### config.mk
export PLATFORM = ihp-sg13g2
export DESIGN_NAME = de_timing_decoder_flat
export DESIGN_NICKNAME = d
export VERILOG_FILES = /design/src/rtl/de_timing_decoder_pkg.sv /design/src/rtl/de_timing_decoder_if.sv /design/src/rtl/de_timing_decoder_sync_edge_detect.sv /design/src/rtl/de_timing_decoder.sv /design/src/flat_wrapper.sv
export SDC_FILE = /design/constraint.sdc
export NUM_CORES = 1
export LEC_CHECK = 0
export ABC_AREA = 1
export BUFFER_PORTS_ARGS = -buffer_cell sg13g2_buf_2
export CELL_PAD_IN_SITES_DETAIL_PLACEMENT = 0
export CELL_PAD_IN_SITES_GLOBAL_PLACEMENT = 2
export CORE_ASPECT_RATIO = 1.5
export CORE_MARGIN = 18
export CORE_UTILIZATION = 37
export DETAILED_ROUTE_END_ITERATION = 10
export PLACE_DENSITY = 0.83
export SLEW_MARGIN = 20
export SYNTH_ARGS = -nofsm -noshare
export SYNTH_HDL_FRONTEND = slang
export SYNTH_SLANG_ARGS = --single-unit
### constraint.sdc
create_clock -name clock -period 1.3 [get_ports clock]
set_input_delay 0.26 -clock clock [delete_from_list [all_inputs] [get_ports clock]]
set_output_delay 0.26 -clock clock [all_outputs]
set_load 0.1 [all_outputs]
### src/rtl/de_timing_decoder_pkg.sv
// Shared types and default geometry for the DE timing decoder and its DE generator sibling.
package de_timing_decoder_pkg;

  localparam int unsigned DEFAULT_BUS_WIDTH = 11;
  localparam int unsigned DEFAULT_RES_H     = 1920;
  localparam int unsigned DEFAULT_RES_V     = 1080;

  typedef enum logic [1:0] {
    SEARCH  = 2'd0,
    MEASURE = 2'd1,
    LOCKED  = 2'd2
  } fsmStateT;

endpackage

### src/rtl/de_timing_decoder_if.sv
// Video input / recovered-timing bundle between the HDMI receiver side and the decoder.
interface de_timing_decoder_if
  import de_timing_decoder_pkg::*;
#(
  parameter int unsigned busWidth = DEFAULT_BUS_WIDTH
);

  logic                deIn;
  logic                vsyncIn;
  logic                activeOut;
  logic [busWidth-1:0] xOut;
  logic [busWidth-1:0] yOut;
  logic                lineEndOut;
  logic                frameStartOut;
  logic [busWidth-1:0] widthOut;
  logic [busWidth-1:0] heightOut;
  logic                lockedOut;
  logic                errorOut;

  modport master (
    output deIn, vsyncIn,
    input  activeOut, xOut, yOut, lineEndOut, frameStartOut,
    input  widthOut, heightOut, lockedOut, errorOut
  );

  modport slave (
    input  deIn, vsyncIn,
    output activeOut, xOut, yOut, lineEndOut, frameStartOut,
    output widthOut, heightOut, lockedOut, errorOut
  );

endinterface

### src/rtl/de_timing_decoder_sync_edge_detect.sv
// One-cycle history register producing rise/fall strobes for a single-bit input.
module de_timing_decoder_sync_edge_detect #(
  parameter bit resetValue = 1'b0
) (
  input  logic clock,
  input  logic reset,
  input  logic sigIn,
  output logic riseC,
  output logic fallC
);

  logic prev;

  always_ff @(posedge clock) begin
    if (reset) prev <= resetValue;
    else       prev <= sigIn;
  end

  assign riseC = sigIn & ~prev;
  assign fallC = ~sigIn & prev;

endmodule

### src/rtl/de_timing_decoder.sv
// Recovers pixel X/Y from incoming DE/vsync, measures line width and frame height, and tracks lock.
module de_timing_decoder
  import de_timing_decoder_pkg::*;
#(
  parameter int unsigned busWidth      = DEFAULT_BUS_WIDTH,
  parameter int unsigned resHorizontal = DEFAULT_RES_H,
  parameter int unsigned resVertical   = DEFAULT_RES_V
) (
  input logic                clock,
  input logic                reset,
  de_timing_decoder_if.slave bus
);

  logic                deRise, deFall, vsRise, unusedVsFall;
  logic [busWidth-1:0] pixCnt;
  logic                discardLine, lineBad;
  logic                lineDone, widthBad, heightBad;
  logic                lockedC, errorC;
  fsmStateT            state, stateNext;

  function automatic logic [busWidth-1:0] satInc(input logic [busWidth-1:0] v);
    return (v == '1) ? v : v + busWidth'(1);
  endfunction

  de_timing_decoder_sync_edge_detect #(.resetValue(1'b0)) deEdge (
    .clock(clock), .reset(reset), .sigIn(bus.deIn), .riseC(deRise), .fallC(deFall)
  );

  // vsync history starts high so a vsync already asserted at reset release is not a frame start
  de_timing_decoder_sync_edge_detect #(.resetValue(1'b1)) vsEdge (
    .clock(clock), .reset(reset), .sigIn(bus.vsyncIn), .riseC(vsRise), .fallC(unusedVsFall)
  );

  // A line cut by vsync (or ending on the vsync edge) is neither measured nor counted
  assign lineDone  = deFall & ~vsRise & ~discardLine;
  assign widthBad  = lineDone & (pixCnt != busWidth'(resHorizontal));
  assign heightBad = bus.yOut != busWidth'(resVertical);

  always_ff @(posedge clock) begin
    if (reset) state <= SEARCH;
    else       state <= stateNext;
  end

  always_comb begin
    stateNext = state;
    case (state)
      SEARCH:  if (vsRise) stateNext = MEASURE;
      MEASURE: if (vsRise && !lineBad && !heightBad) stateNext = LOCKED;
      LOCKED:  if (widthBad || (vsRise && heightBad)) stateNext = MEASURE;
      default: stateNext = SEARCH;
    endcase
  end

  always_comb begin
    lockedC = 1'b0;
    errorC  = 1'b0;
    lockedC = (stateNext == LOCKED);
    errorC  = (state == LOCKED) && (stateNext != LOCKED);
  end

  always_ff @(posedge clock) begin
    if (reset) begin
      bus.activeOut     <= 1'b0;
      bus.xOut          <= '0;
      bus.yOut          <= '0;
      bus.lineEndOut    <= 1'b0;
      bus.frameStartOut <= 1'b0;
      bus.widthOut      <= '0;
      bus.heightOut     <= '0;
      bus.lockedOut     <= 1'b0;
      bus.errorOut      <= 1'b0;
      pixCnt            <= '0;
      discardLine       <= 1'b0;
      lineBad           <= 1'b0;
    end else begin
      bus.activeOut     <= bus.deIn;
      bus.lineEndOut    <= lineDone;
      bus.frameStartOut <= vsRise;
      bus.lockedOut     <= lockedC;
      bus.errorOut      <= errorC;

      // pixCnt runs one ahead of xOut so it equals the line width on the falling edge
      if (bus.deIn) begin
        if (deRise) begin
          bus.xOut <= '0;
          pixCnt   <= busWidth'(1);
        end else begin
          bus.xOut <= pixCnt;
          pixCnt   <= satInc(pixCnt);
        end
      end

      if (lineDone) bus.widthOut <= pixCnt;

      if (vsRise) begin
        bus.heightOut <= bus.yOut;
        bus.yOut      <= '0;
        lineBad       <= 1'b0;
      end else if (lineDone) begin
        bus.yOut <= satInc(bus.yOut);
        if (widthBad) lineBad <= 1'b1;
      end

      if (vsRise)      discardLine <= bus.deIn;
      else if (deRise) discardLine <= 1'b0;
    end
  end

endmodule

### src/flat_wrapper.sv
// flat-port wrapper written by rule: the top's interface ports become plain ports
module de_timing_decoder_flat import de_timing_decoder_pkg::*;
#(
  parameter int unsigned busWidth      = DEFAULT_BUS_WIDTH,
  parameter int unsigned resHorizontal = DEFAULT_RES_H,
  parameter int unsigned resVertical   = DEFAULT_RES_V
)
  (clock, reset, bus_deIn, bus_vsyncIn, bus_activeOut, bus_xOut, bus_yOut, bus_lineEndOut, bus_frameStartOut, bus_widthOut, bus_heightOut, bus_lockedOut, bus_errorOut);
  de_timing_decoder_if #(.busWidth(busWidth)) bus_i ();
  input logic clock;
  input logic reset;
  input wire logic [$bits(bus_i.deIn)-1:0] bus_deIn;
  input wire logic [$bits(bus_i.vsyncIn)-1:0] bus_vsyncIn;
  output wire logic [$bits(bus_i.activeOut)-1:0] bus_activeOut;
  output wire logic [$bits(bus_i.xOut)-1:0] bus_xOut;
  output wire logic [$bits(bus_i.yOut)-1:0] bus_yOut;
  output wire logic [$bits(bus_i.lineEndOut)-1:0] bus_lineEndOut;
  output wire logic [$bits(bus_i.frameStartOut)-1:0] bus_frameStartOut;
  output wire logic [$bits(bus_i.widthOut)-1:0] bus_widthOut;
  output wire logic [$bits(bus_i.heightOut)-1:0] bus_heightOut;
  output wire logic [$bits(bus_i.lockedOut)-1:0] bus_lockedOut;
  output wire logic [$bits(bus_i.errorOut)-1:0] bus_errorOut;
  assign bus_i.deIn = bus_deIn;
  assign bus_i.vsyncIn = bus_vsyncIn;
  assign bus_activeOut = bus_i.activeOut;
  assign bus_xOut = bus_i.xOut;
  assign bus_yOut = bus_i.yOut;
  assign bus_lineEndOut = bus_i.lineEndOut;
  assign bus_frameStartOut = bus_i.frameStartOut;
  assign bus_widthOut = bus_i.widthOut;
  assign bus_heightOut = bus_i.heightOut;
  assign bus_lockedOut = bus_i.lockedOut;
  assign bus_errorOut = bus_i.errorOut;
  de_timing_decoder #(.busWidth(busWidth), .resHorizontal(resHorizontal), .resVertical(resVertical)) u_core (.clock(clock), .reset(reset), .bus(bus_i));
endmodule
==> results by group, run 1 <==
Die
  • Die W: 135 um
  • Well tap count: 0
  • Core Region: 14500 sq um
  • Die height: 184 um
  • DIE AREA: 24900 sq um
  • Initial Utilization: 37.4%
  • # IOs: 53
  • Site row count: 39

Timing
  • Max-slew headroom: 91.2%
  • Setup violators final: 0
  • Unrepaired setup endpoints after global routing: yes
  • Fmax achieved: 844 MHz
  • Worst-Margin Slew: 221 ps
  • Final Cycle Share: 91.1%
  • Clock skew: 4.70 ps
  • Final min period: 1180 ps
  • Max-fanout violation count: 1
  • Final Hold Fails: 0
  • Final Max Tran Viols: 0

Final layout
  • Layout fillers: 870
  • Commonest non-fill, non-tap cell in the layout: tiehi
  • Diodes inserted: 0
  • Layout net count: 512
  • Multi-input gate area: 1910 sq um
  • Layout area overhead: 39.0%
  • Fraction of layout cells with a size suffix above 1: 20.9%
  • Register area: 3150 sq um
  • Most frequent cells in the layout: tiehi, buf_2, dfrbpq_1, buf_1, inv_1
  • Finished Cell Area: 7540 sq um

Job
  • Max-cap violations: 0

Yosys
  • Synthesized area: 5430 sq um
  • YS warnings: 1
  • Synthesized flop and latch total: 64
  • Area share of the largest cell type after synthesis: 57.8%
  • Distinct cell type count of the synthesized netlist: 27
  • Seq/Total Area, Yosys: 57.8%
  • Post-synth top area cell: dfrbpq_1
  • Cells after synthesis: 339
  • Synth Area per Inst: 16.0 sq um
  • Ranking of synthesized cells by area: dfrbpq_1, nand2_1, o21ai_1, nor2_1, inv_1

Critical path
  • Crit-path max FO: 8
  • Critical path's slowest cell: dfrbpq_2
  • Largest stage delay, worst path: 210 ps
  • Critical path type: reg2reg
  • Worst r2r src: u_core.bus.yOut[0]
  • Critical path arrival: 1360 ps
  • CP startpoint kind: flip-flop
  • Worst EP required: 1470 ps
  • Worst setup path start: u_core.bus.yOut[0]
  • Worst Setup End Kind: flip-flop
  • CP cell instances: nand2_2 > nor3_2 > nand3_1 > nor2b_2 > nand3_1 > buf_2 > nand2_2 > nand2_1 > a21oi_2

Power
  • Comb power frac: 4.2%
  • Peak VDD IR: 0.0147 V
  • Pwr dens: 751 nW/um^2
  • Tot Pwr: 5.66 mW
  • Switching Power: 0.929 mW
  • Pint: 4.73 mW
  • Sw frac: 16.4%
  • Lkg Pwr: 470 nW
  • Clock share of power: 47.7%
  • Reg power frac: 48.0%

Routing
  • DRT Wirelength: 11200 um
  • DRC: 0
  • Post-route ant nets: 0
  • Routed length on Metal4: 246 um
  • Metal2 Wirelength: 6980 um
  • DR WL Metal3: 3970 um
  • Via count: 2669
  • DR iter-0 viols: 119
  • DR WL/cell: 21.5 um
  • TritonRoute pass-1 iters: 4
  • Post-detailed-route via-to-cell ratio: 5.12

Global route
  • Number of global-route vias before repair: 2658
  • Grt total ovfl: 0
  • GRT Total Usage: 6.65%
  • Pin count of the biggest net entering global routing: 17
  • First-pass GRT wire length: 17600 um
  • Antenna violations before repair: 0

Placement
  • PortBufs: 52
  • Gpl congestion: 0.473
  • DP Area: 6670 sq um
  • DP Wirelength: 9010 um

CTS
  • Clock Latency Late Sink: 290 ps
  • H-tree depth: 4
  • CTS max path bufs: 2
  • Num CTS Buffers: 17
  • Reg clk slew, reported paths: 30 ps
  • Post-CTS Setup Bufs: 0
  • Clk root buf: buf_8
  • CTS tree: built
  • CTS sink count: 64

Status
  • Failing checks: max-fanout violations
  • Outcome: finished with violations

Min path
  • HP Start: bus_vsyncIn
  • Worst Hold Class: in2reg
-- final cells by class --
| class | instances | share of cell area (%) |
|---|---|---|
| inverter | 48 | 3.51 |
| multi-input combinational | 213 | 25.4 |
| timing repair buffer | 100 | 11.8 |
| sequential | 64 | 41.8 |
| tie | 64 | 6.16 |
| clock buffer | 32 | 11.4 |
-- routing by layer --
layer / up-vias / part of all wire (%) / track usage [%]
Metal1: 1462 / - / -
Metal3: 34 / 35 / 8.41
Metal5: - / 0 / 0
Metal2: 1173 / 62 / 19.4
Metal4: 0 / 2.2 / 0
-- flip-flops by register name, summed over array words and instances, names as in the netlist --
signal                    count
u_core.bus.frameStartOut      1
u_core.bus.lineEndOut         1
u_core.bus.errorOut           1
u_core.bus.xOut              11
u_core.discardLine            1
u_core.pixCnt                11
u_core.bus.widthOut          11
u_core.bus.yOut              11
u_core.bus.heightOut         11
u_core.vsEdge.prev            1
u_core.lineBad                1
u_core.bus.activeOut          1
u_core.state                  2
-- through the flow --
stage | setup TNS [ps] | cells | hold WS [ps] | setup WS (ps) | utilization, %
CTS | 0 | 521 | 134 | 98.7 | 51.9
floorplan | -470 | 402 | 273 | -73.9 | -
global route | -3.24 | 521 | 136 | -3.24 | 52.0
finish | 0 | 521 | 151 | 115 | 52.0
global placement | 0 | 489 | 279 | 110 | 46.0
detailed placement | 0 | 489 | 283 | 76.5 | 46.0
-- critical path, delay by kind of cell, from the launching register on --
family / cells / cell delay [ps]
compound gates: 1 / 60
flops: 1 / 210
simple gates: 7 / 680
buf+inv: 1 / 130
-- path summary, 6_finish.rpt --
check / endpoint / cells past startpoint / slack, ps
min reg2reg: u_core.bus.heightOut[3] / 2 / 290
min: u_core.vsEdge.prev / 3 / 150
max reg2reg: u_core.bus.yOut[6] / 9 / 120
max: u_core.bus.yOut[6] / 9 / 120
-- kinds of logic after synthesis --
family	count (synthesis)	synth area share (%)
buffers and inverters	61	7.05
and+or+nand+nor	134	20.4
xor gates and xnor gates	5	1.34
AOI/OAI and AO/OA	74	13.3
other	1	0.134
DFF	64	57.8
-- power by group through the flow --
stage	Sequential [mW]	Clock [mW]	Combinational [mW]
CTS	2.72	2.74	0.239
floorplan	2.81	0	0.0939
global route	2.72	2.84	0.262
detailed placement	2.74	0	0.238
finish	2.72	2.70	0.238
global placement	2.74	0	0.238
-- synth_stat cells --
cell,n
nand4_1,5
buf_8,1
a21oi_1,28
o21ai_1,30
nor3_1,14
nand2_2,5
inv_2,1
nor2_2,1
and2_1,2
xnor2_1,4
tiehi,1
nand2_1,43
nor4_1,1
nor2_1,37
inv_1,47
nor3_2,1
nand2b_1,4
buf_4,1
xor2_1,1
a21oi_2,6
nand3_1,17
buf_2,1
buf_1,10
dfrbpq_1,64
nor2b_2,2
nor2b_1,2
a22oi_1,10
-- what timing repair did --
item | CTS | global route
resized for setup | 0 | 3
endpoints found under the setup margin | 0 | 6
hold buffers | 0 | 0
(Power assumes the default switching activity.)
==> inputs of run 2 (changes only) <==
- CORE_UTILIZATION: 37 -> 33
- PLACE_DENSITY: 0.83 -> 0.78
- clock period: 1.3 -> 1 ns (I/O delays scaled with it)
==> run 2 against run 1 <==
  * The flow finishes with violations (max-fanout violations, negative setup slack)
  * Routed wire length up 12%
  * Critical path depth did not move
  * Total power is 31% higher
  * Clock-buffer cell count down 1
  * Largest cell class unchanged
  * First-iteration DRC count decreased by 7.6%
  * Global-route usage rose by 0.069 points
==> results by group, run 2 (synthesis gave the netlist of run 1 again) <==
Status
  • Outcome: finished with violations
  • Failing checks: max-fanout violations, negative setup slack

Min path
  • HP Start: reset
  • Worst Hold Class: in2reg

Global route
  • GR Util Metal3: 8.56% (+0.15 points)
  • Metal4 Usage GRT: 0% (unchanged)
  • Antenna violations before repair: 0 (unchanged)
  • Gr busiest metal: Metal2
  • Metal2 GRT Util: 19.7% (+0.31 points)
  • Pin count of the biggest net entering global routing: 17 (unchanged)
  • First-pass GRT wire length: 19500 um (+10%)
  • Number of global-route vias before repair: 2838 (+6.8%)
  • Grt total ovfl: 0 (unchanged)
  • GRT Total Usage: 6.72% (+0.069 points)

Die
  • Initial Utilization: 33.6% (-3.8 points)
  • Core Region: 16100 sq um (+11%)
  • DIE AREA: 27200 sq um (+9.3%)
  • Site row count: 41 (+5.1%)
  • # IOs: 53 (unchanged)
  • Well tap count: 0 (unchanged)
  • Die W: 141 um (+4.3%)
  • Die height: 193 um (+4.7%)

Timing
  • Hold slack: 113 ps (-37.2 ps)
  • Final min period: 1140 ps (-44.7 ps)
  • Final Cycle Share: 114% (+23 points)
  • Worst-Margin Slew: 223 ps (+2.35 ps)
  • Unrepaired setup endpoints after global routing: yes
  • Setup violators final: 23 (+23)
  • Final worst slack: -140 ps (-255 ps)
  • Fmax achieved: 877 MHz (+3.9%)
  • Clock skew: 7.25 ps (+2.54 ps)
  • Final Max Tran Viols: 0 (unchanged)
  • Max-fanout violation count: 1 (unchanged)
  • Max-slew headroom: 91.1% (-0.094 points)
  • Setup TNS: -1770 ps (-1770 ps)
  • Final Hold Fails: 0 (unchanged)

Routing
  • TritonRoute pass-1 iters: 4 (unchanged)
  • DRC: 0 (unchanged)
  • Metal2 Wirelength: 8030 um (+15%)
  • DR WL/cell: 21.6 um (+0.35%)
  • DR WL Metal3: 4280 um (+8.0%)
  • DR iter-0 viols: 110 (-7.6%)
  • Via count: 2825 (+5.8%)
  • Post-detailed-route via-to-cell ratio: 4.86 (-5.1%)
  • Post-route ant nets: 0 (unchanged)
  • DRT Wirelength: 12500 um (+12%)
  • Routed length on Metal4: 216 um (-12%)

Critical path
  • Worst Setup End Kind: flip-flop
  • Largest stage delay, worst path: 190 ps (-20 ps)
  • Worst r2r src: u_core.bus.yOut[1]
  • Critical path's slowest cell: dfrbpq_2
  • Worst EP required: 1170 ps (-300 ps)
  • CP cell instances: nand2_2 > nor3_2 > nand3_1 > nor2b_2 > nand3_1 > buf_4 > nand2_2 > nand2_1 > a21oi_2
  • Critical path arrival: 1310 ps (-50 ps)
  • Critical path type: reg2reg
  • Worst setup path start: u_core.bus.yOut[1]
  • Crit-path max FO: 6 (-2)
  • CP top delay family: simple AND/OR/NAND/NOR gates
  • CP startpoint kind: flip-flop
  • Crit path buffers/inverters: 1 (unchanged)

CTS
  • Num CTS Buffers: 17 (unchanged)
  • Reg clk slew, reported paths: 30 ps (about the same)
  • CTS max path bufs: 2 (unchanged)
  • Clock Latency Late Sink: 300 ps (about the same)
  • CTS tree: built
  • CTS sink count: 64 (unchanged)
  • Clk root buf: buf_8
  • H-tree depth: 4 (unchanged)
  • Hold_buf cts: 0 (unchanged)

Final layout
  • Layout net count: 573 (+12%)
  • Fraction of layout cells with a size suffix above 1: 28.9% (+8.0 points)
  • Finished Core Util: 52.3% (+0.33 points)
  • Layout area overhead: 55.6%
  • Most frequent cells in the layout: buf_1, tiehi, buf_2, dfrbpq_1, inv_1
  • Finished Cell Area: 8440 sq um (+12%)
  • Commonest non-fill, non-tap cell in the layout: buf_1
  • Diodes inserted: 0 (unchanged)
  • Non-Filler Instances: 581 (+12%)

Placement
  • DP Wirelength: 9730 um (+8.0%)
  • DP Area: 7070 sq um (+5.9%)
  • Placed Cells: 531 (+8.6%)
  • Gpl congestion: 0.472 (-0.23%)
  • PortBufs: 52 (unchanged)
  • Pre-CTS setup slack: -216 ps (-292 ps)

Power
  • Lkg Pwr: 536 nW (+14%)
  • Comb power frac: 4.8% (+0.6 points)
  • Pwr dens: 879 nW/um^2 (+17%)
  • Clock share of power: 47.5% (-0.2 points)
  • Peak VDD IR: 0.0111 V (-24%)
  • Reg power frac: 47.7% (-0.3 points)
  • Tot Pwr: 7.42 mW (+31%)
  • Sw frac: 16.9% (+0.48 points)
  • Pint: 6.17 mW (+30%)
  • Switching Power: 1.25 mW (+35%)

Job
  • Max-cap violations: 0 (unchanged)
run 2: cell count changes in the layout (fill, tap and decap cells not counted), moves of 7 or more:
| cell | change |
|---|---|
| inv_1 | -7 |
| a21oi_2 | +7 |
| buf_1 | +41 |
| buf_8 | +14 |
| a21oi_1 | -7 |
run 2: path summary, 6_finish.rpt:
| path | slack [ps] | cells after the start | end |
|---|---|---|---|
| max | -140 | 9 | u_core.bus.yOut[2] |
| min | 110 | 2 | u_core.pixCnt[8] |
| max reg2reg | -140 | 9 | u_core.bus.yOut[2] |
| min reg2reg | 290 | 2 | u_core.bus.heightOut[2] |
run 2: timing repair:
action | CTS | global route
resized for setup | 46 | 23
pin swaps | 10 | 4
endpoints found under the setup margin | 35 | 50
setup buffers | 27 | 6
run 2: layer usage:
layer / part of all wire, % / up-vias
Metal1: - / 1576
Metal2: 64 / 1208
Metal3: 34 / 41
Metal4: 1.7 / 0
Metal5: 0 / -
run 2: final cells by class:
class,instances,area (sq um)
Sequential cell,64,3160
Clock buffer,31,851
Multi-Input combinational cell,213,2050
Timing Repair Buffer,161,1630
Fill cell,948,7700
Tie cell,64,464
Inverter,48,292
run 2: power groups by stage:
stage | combinational [mW] | sequential [mW] | clock [mW]
2_1_floorplan | 0.125 | 3.66 | 0
3_3_place_gp | 0.333 | 3.56 | 0
3_5_place_dp | 0.335 | 3.57 | 0
4_1_cts | 0.346 | 3.54 | 3.59
5_1_grt | 0.393 | 3.54 | 3.71
6_report | 0.359 | 3.54 | 3.52
==> inputs of run 3 (changes only) <==
- BUFFER_PORTS_ARGS: -buffer_cell sg13g2_buf_2 -> not set
- CORE_UTILIZATION: 33 -> 36
- DONT_BUFFER_PORTS: not set -> 1
==> run 3 against run 2 <==
  * The run still ends with max-fanout violations, negative setup slack unresolved
  * Routed wire length is 3.0% lower
  * Flip-flop and latch count stayed put
  * Clock power hardly changed
  * Final area is 4.0% lower
  * Hold slack worse by 70 ps
  * Sequential power hardly changed
  * Combinational power is 3% lower
  * Critical path depth is 1 higher
  * Highest routed layer unchanged
==> results by group, run 3 (synthesis gave the netlist of run 1 again) <==
Routing
  • DR WL Metal3: 4330 um (+1.0%)
  • DRC: 0 (unchanged)
  • Metal2 Wirelength: 7580 um (-5.6%)
  • Post-detailed-route via-to-cell ratio: 5.04 (+3.7%)
  • DR iter-0 viols: 132 (+20%)
  • DR WL/cell: 21.8 um (+0.97%)
  • TritonRoute pass-1 iters: 4 (unchanged)
  • DRT Wirelength: 12100 um (-3.0%)
  • Routed length on Metal4: 245 um (+13%)
  • Post-route ant nets: 0 (unchanged)
  • Via count: 2813 (-0.42%)

Die
  • Core Region: 14700 sq um (-8.8%)
  • Site row count: 39 (-4.9%)
  • # IOs: 53 (unchanged)
  • DIE AREA: 25400 sq um (-6.5%)
  • Initial Utilization: 36.9% (+3.3 points)
  • Well tap count: 0 (unchanged)
  • Die W: 136 um (-3.2%)
  • Die height: 186 um (-3.5%)

Final layout
  • Layout net count: 550 (-4.0%)
  • Layout area overhead: 49.3%
  • Finished Cell Area: 8100 sq um (-4.0%)
  • Diodes inserted: 0 (unchanged)
  • Non-Filler Instances: 558 (-4.0%)
  • Commonest non-fill, non-tap cell in the layout: buf_1
  • Finished Core Util: 55.1% (+2.7 points)
  • Most frequent cells in the layout: buf_1, tiehi, buf_2, dfrbpq_1, inv_1
  • Fraction of layout cells with a size suffix above 1: 27.6% (-1.3 points)

Job
  • Max-cap violations: 0 (unchanged)

Status
  • Failing checks: max-fanout violations, negative setup slack
  • Outcome: finished with violations

Placement
  • Placed Cells: 514 (-3.2%)
  • Pre-CTS setup slack: -115 ps (+101 ps)
  • DP Wirelength: 9320 um (-4.2%)
  • PortBufs: 0 (-100%)
  • Gpl congestion: 0.462 (-2.1%)
  • DP Area: 6900 sq um (-2.4%)

Critical path
  • Setup crit end: u_core.pixCnt[4]
  • Worst Setup End Kind: flip-flop
  • Worst r2r dst: u_core.pixCnt[4]
  • Worst EP required: 1170 ps (about the same)
  • Critical path arrival: 1310 ps (about the same)
  • Crit-path max FO: 4 (-2)
  • Worst r2r src: u_core.pixCnt[0]
  • Worst setup path start: u_core.pixCnt[0]
  • CP startpoint kind: flip-flop
  • R2R depth: 10 (+1)
  • Reg-to-reg setup timing slack: -140 ps (about the same)
  • Critical path type: reg2reg

CTS
  • Clock Latency Late Sink: 300 ps (about the same)
  • CTS sink count: 64 (unchanged)
  • Reg clk slew, reported paths: 30 ps (about the same)
  • Clk root buf: buf_8
  • CTS tree: built
  • Num CTS Buffers: 17 (unchanged)
  • H-tree depth: 4 (unchanged)
  • CTS max path bufs: 2 (unchanged)

Timing
  • Setup violators final: 24 (+4.3%)
  • Clock skew: 2.71 ps (-4.54 ps)
  • Fmax achieved: 876 MHz (about the same)
  • Worst-Margin Slew: 424 ps (+201 ps)
  • Final Max Tran Viols: 0 (unchanged)
  • Unrepaired setup endpoints after global routing: yes
  • Max-slew headroom: 83.1% (-8.0 points)
  • Final Cycle Share: 114% (about the same)
  • Hold slack: 43.2 ps (-70.2 ps)
  • Final worst slack: -141 ps (-0.766 ps)
  • Max-fanout violation count: 1 (unchanged)
  • Final min period: 1140 ps (+0.766 ps)
  • Final Hold Fails: 0 (unchanged)

Power
  • Peak VDD IR: 0.0109 V (-2.1%)
  • Lkg Pwr: 462 nW (-14%)
  • Pwr dens: 914 nW/um^2 (+4.0%)

Global route
  • Pin count of the biggest net entering global routing: 19 (+2)
  • Number of global-route vias before repair: 2763 (-2.6%)
  • Antenna violations before repair: 0 (unchanged)
  • GRT Total Usage: 6.85% (+0.14 points)
  • First-pass GRT wire length: 18600 um (-4.5%)
  • Grt total ovfl: 0 (unchanged)

Min path
  • Worst Hold Class: in2reg
-- run 3: cell count changes in the layout (fill, tap and decap cells not counted), sizes merged --
cell,before,now
buf,192,168
dlygate4sd3,0,1
-- run 3: cell type report --
type	instances	area [sq um]
Timing Repair Buffer	138	1330
Sequential cell	64	3160
Tie cell	64	464
Multi-Input combinational cell	213	2020
Fill cell	844	6620
Inverter	48	283
Clock buffer	31	851
-- run 3: power breakdown --
group          internal, mW  switching [mW]  total (mW)
clock network          2.55           0.975        3.52
registers              3.52          0.0136        3.53
logic                0.0955           0.251       0.347
total                  6.16            1.24        7.40
-- run 3: worst min-delay path by stage --
stage	start	end	slack, ps	cells past startpoint
after global routing	reset	u_core.bus.errorOut	40	3
final	reset	u_core.bus.errorOut	40	3
after floorplan	u_core.discardLine	u_core.discardLine	270	2
after CTS	reset	u_core.bus.errorOut	40	3
after detailed placement	reset	u_core.bus.xOut[9]	260	1
after global placement	reset	u_core.bus.xOut[9]	270	1
-- run 3: through the flow --
| stage | setup TNS (ps) | power, mW |
|---|---|---|
| after floorplan | -4940 | 3.79 |
| after global placement | -1730 | 3.87 |
| after detailed placement | -2170 | 3.87 |
| after CTS | -1370 | 7.44 |
| after global routing | -4380 | 7.62 |
| final | -1830 | 7.40 |
-- run 3: critical path, cell delays in order (launching register included) --
cell and delay [ps]:
dfrbpq_2 190, nand2_2 60, nor2_2 70, nand2_2 60
nor2_2 80, nand4_1 170, nand2_2 110, buf_8 100
nor2b_2 30, nand2b_1 80, nor2_1 50
-- run 3: metal layers --
| metal | track usage (%) | up-vias | part of all wire [%] |
|---|---|---|---|
| Metal1 | - | 1536 | - |
| Metal3 | 8.80 | 54 | 36 |
| Metal5 | 0 | - | 0 |
| Metal2 | 19.8 | 1223 | 62 |
| Metal4 | 0 | 0 | 2.0 |
-- run 3: what timing repair did --
action / CTS / global route
hold buffers: 1 / 0
pin swaps: 8 / 11
resized for setup: 30 / 21
hold endpoints to repair: 18 / 0
setup buffers: 8 / 4
endpoints found under the setup margin: 38 / 56
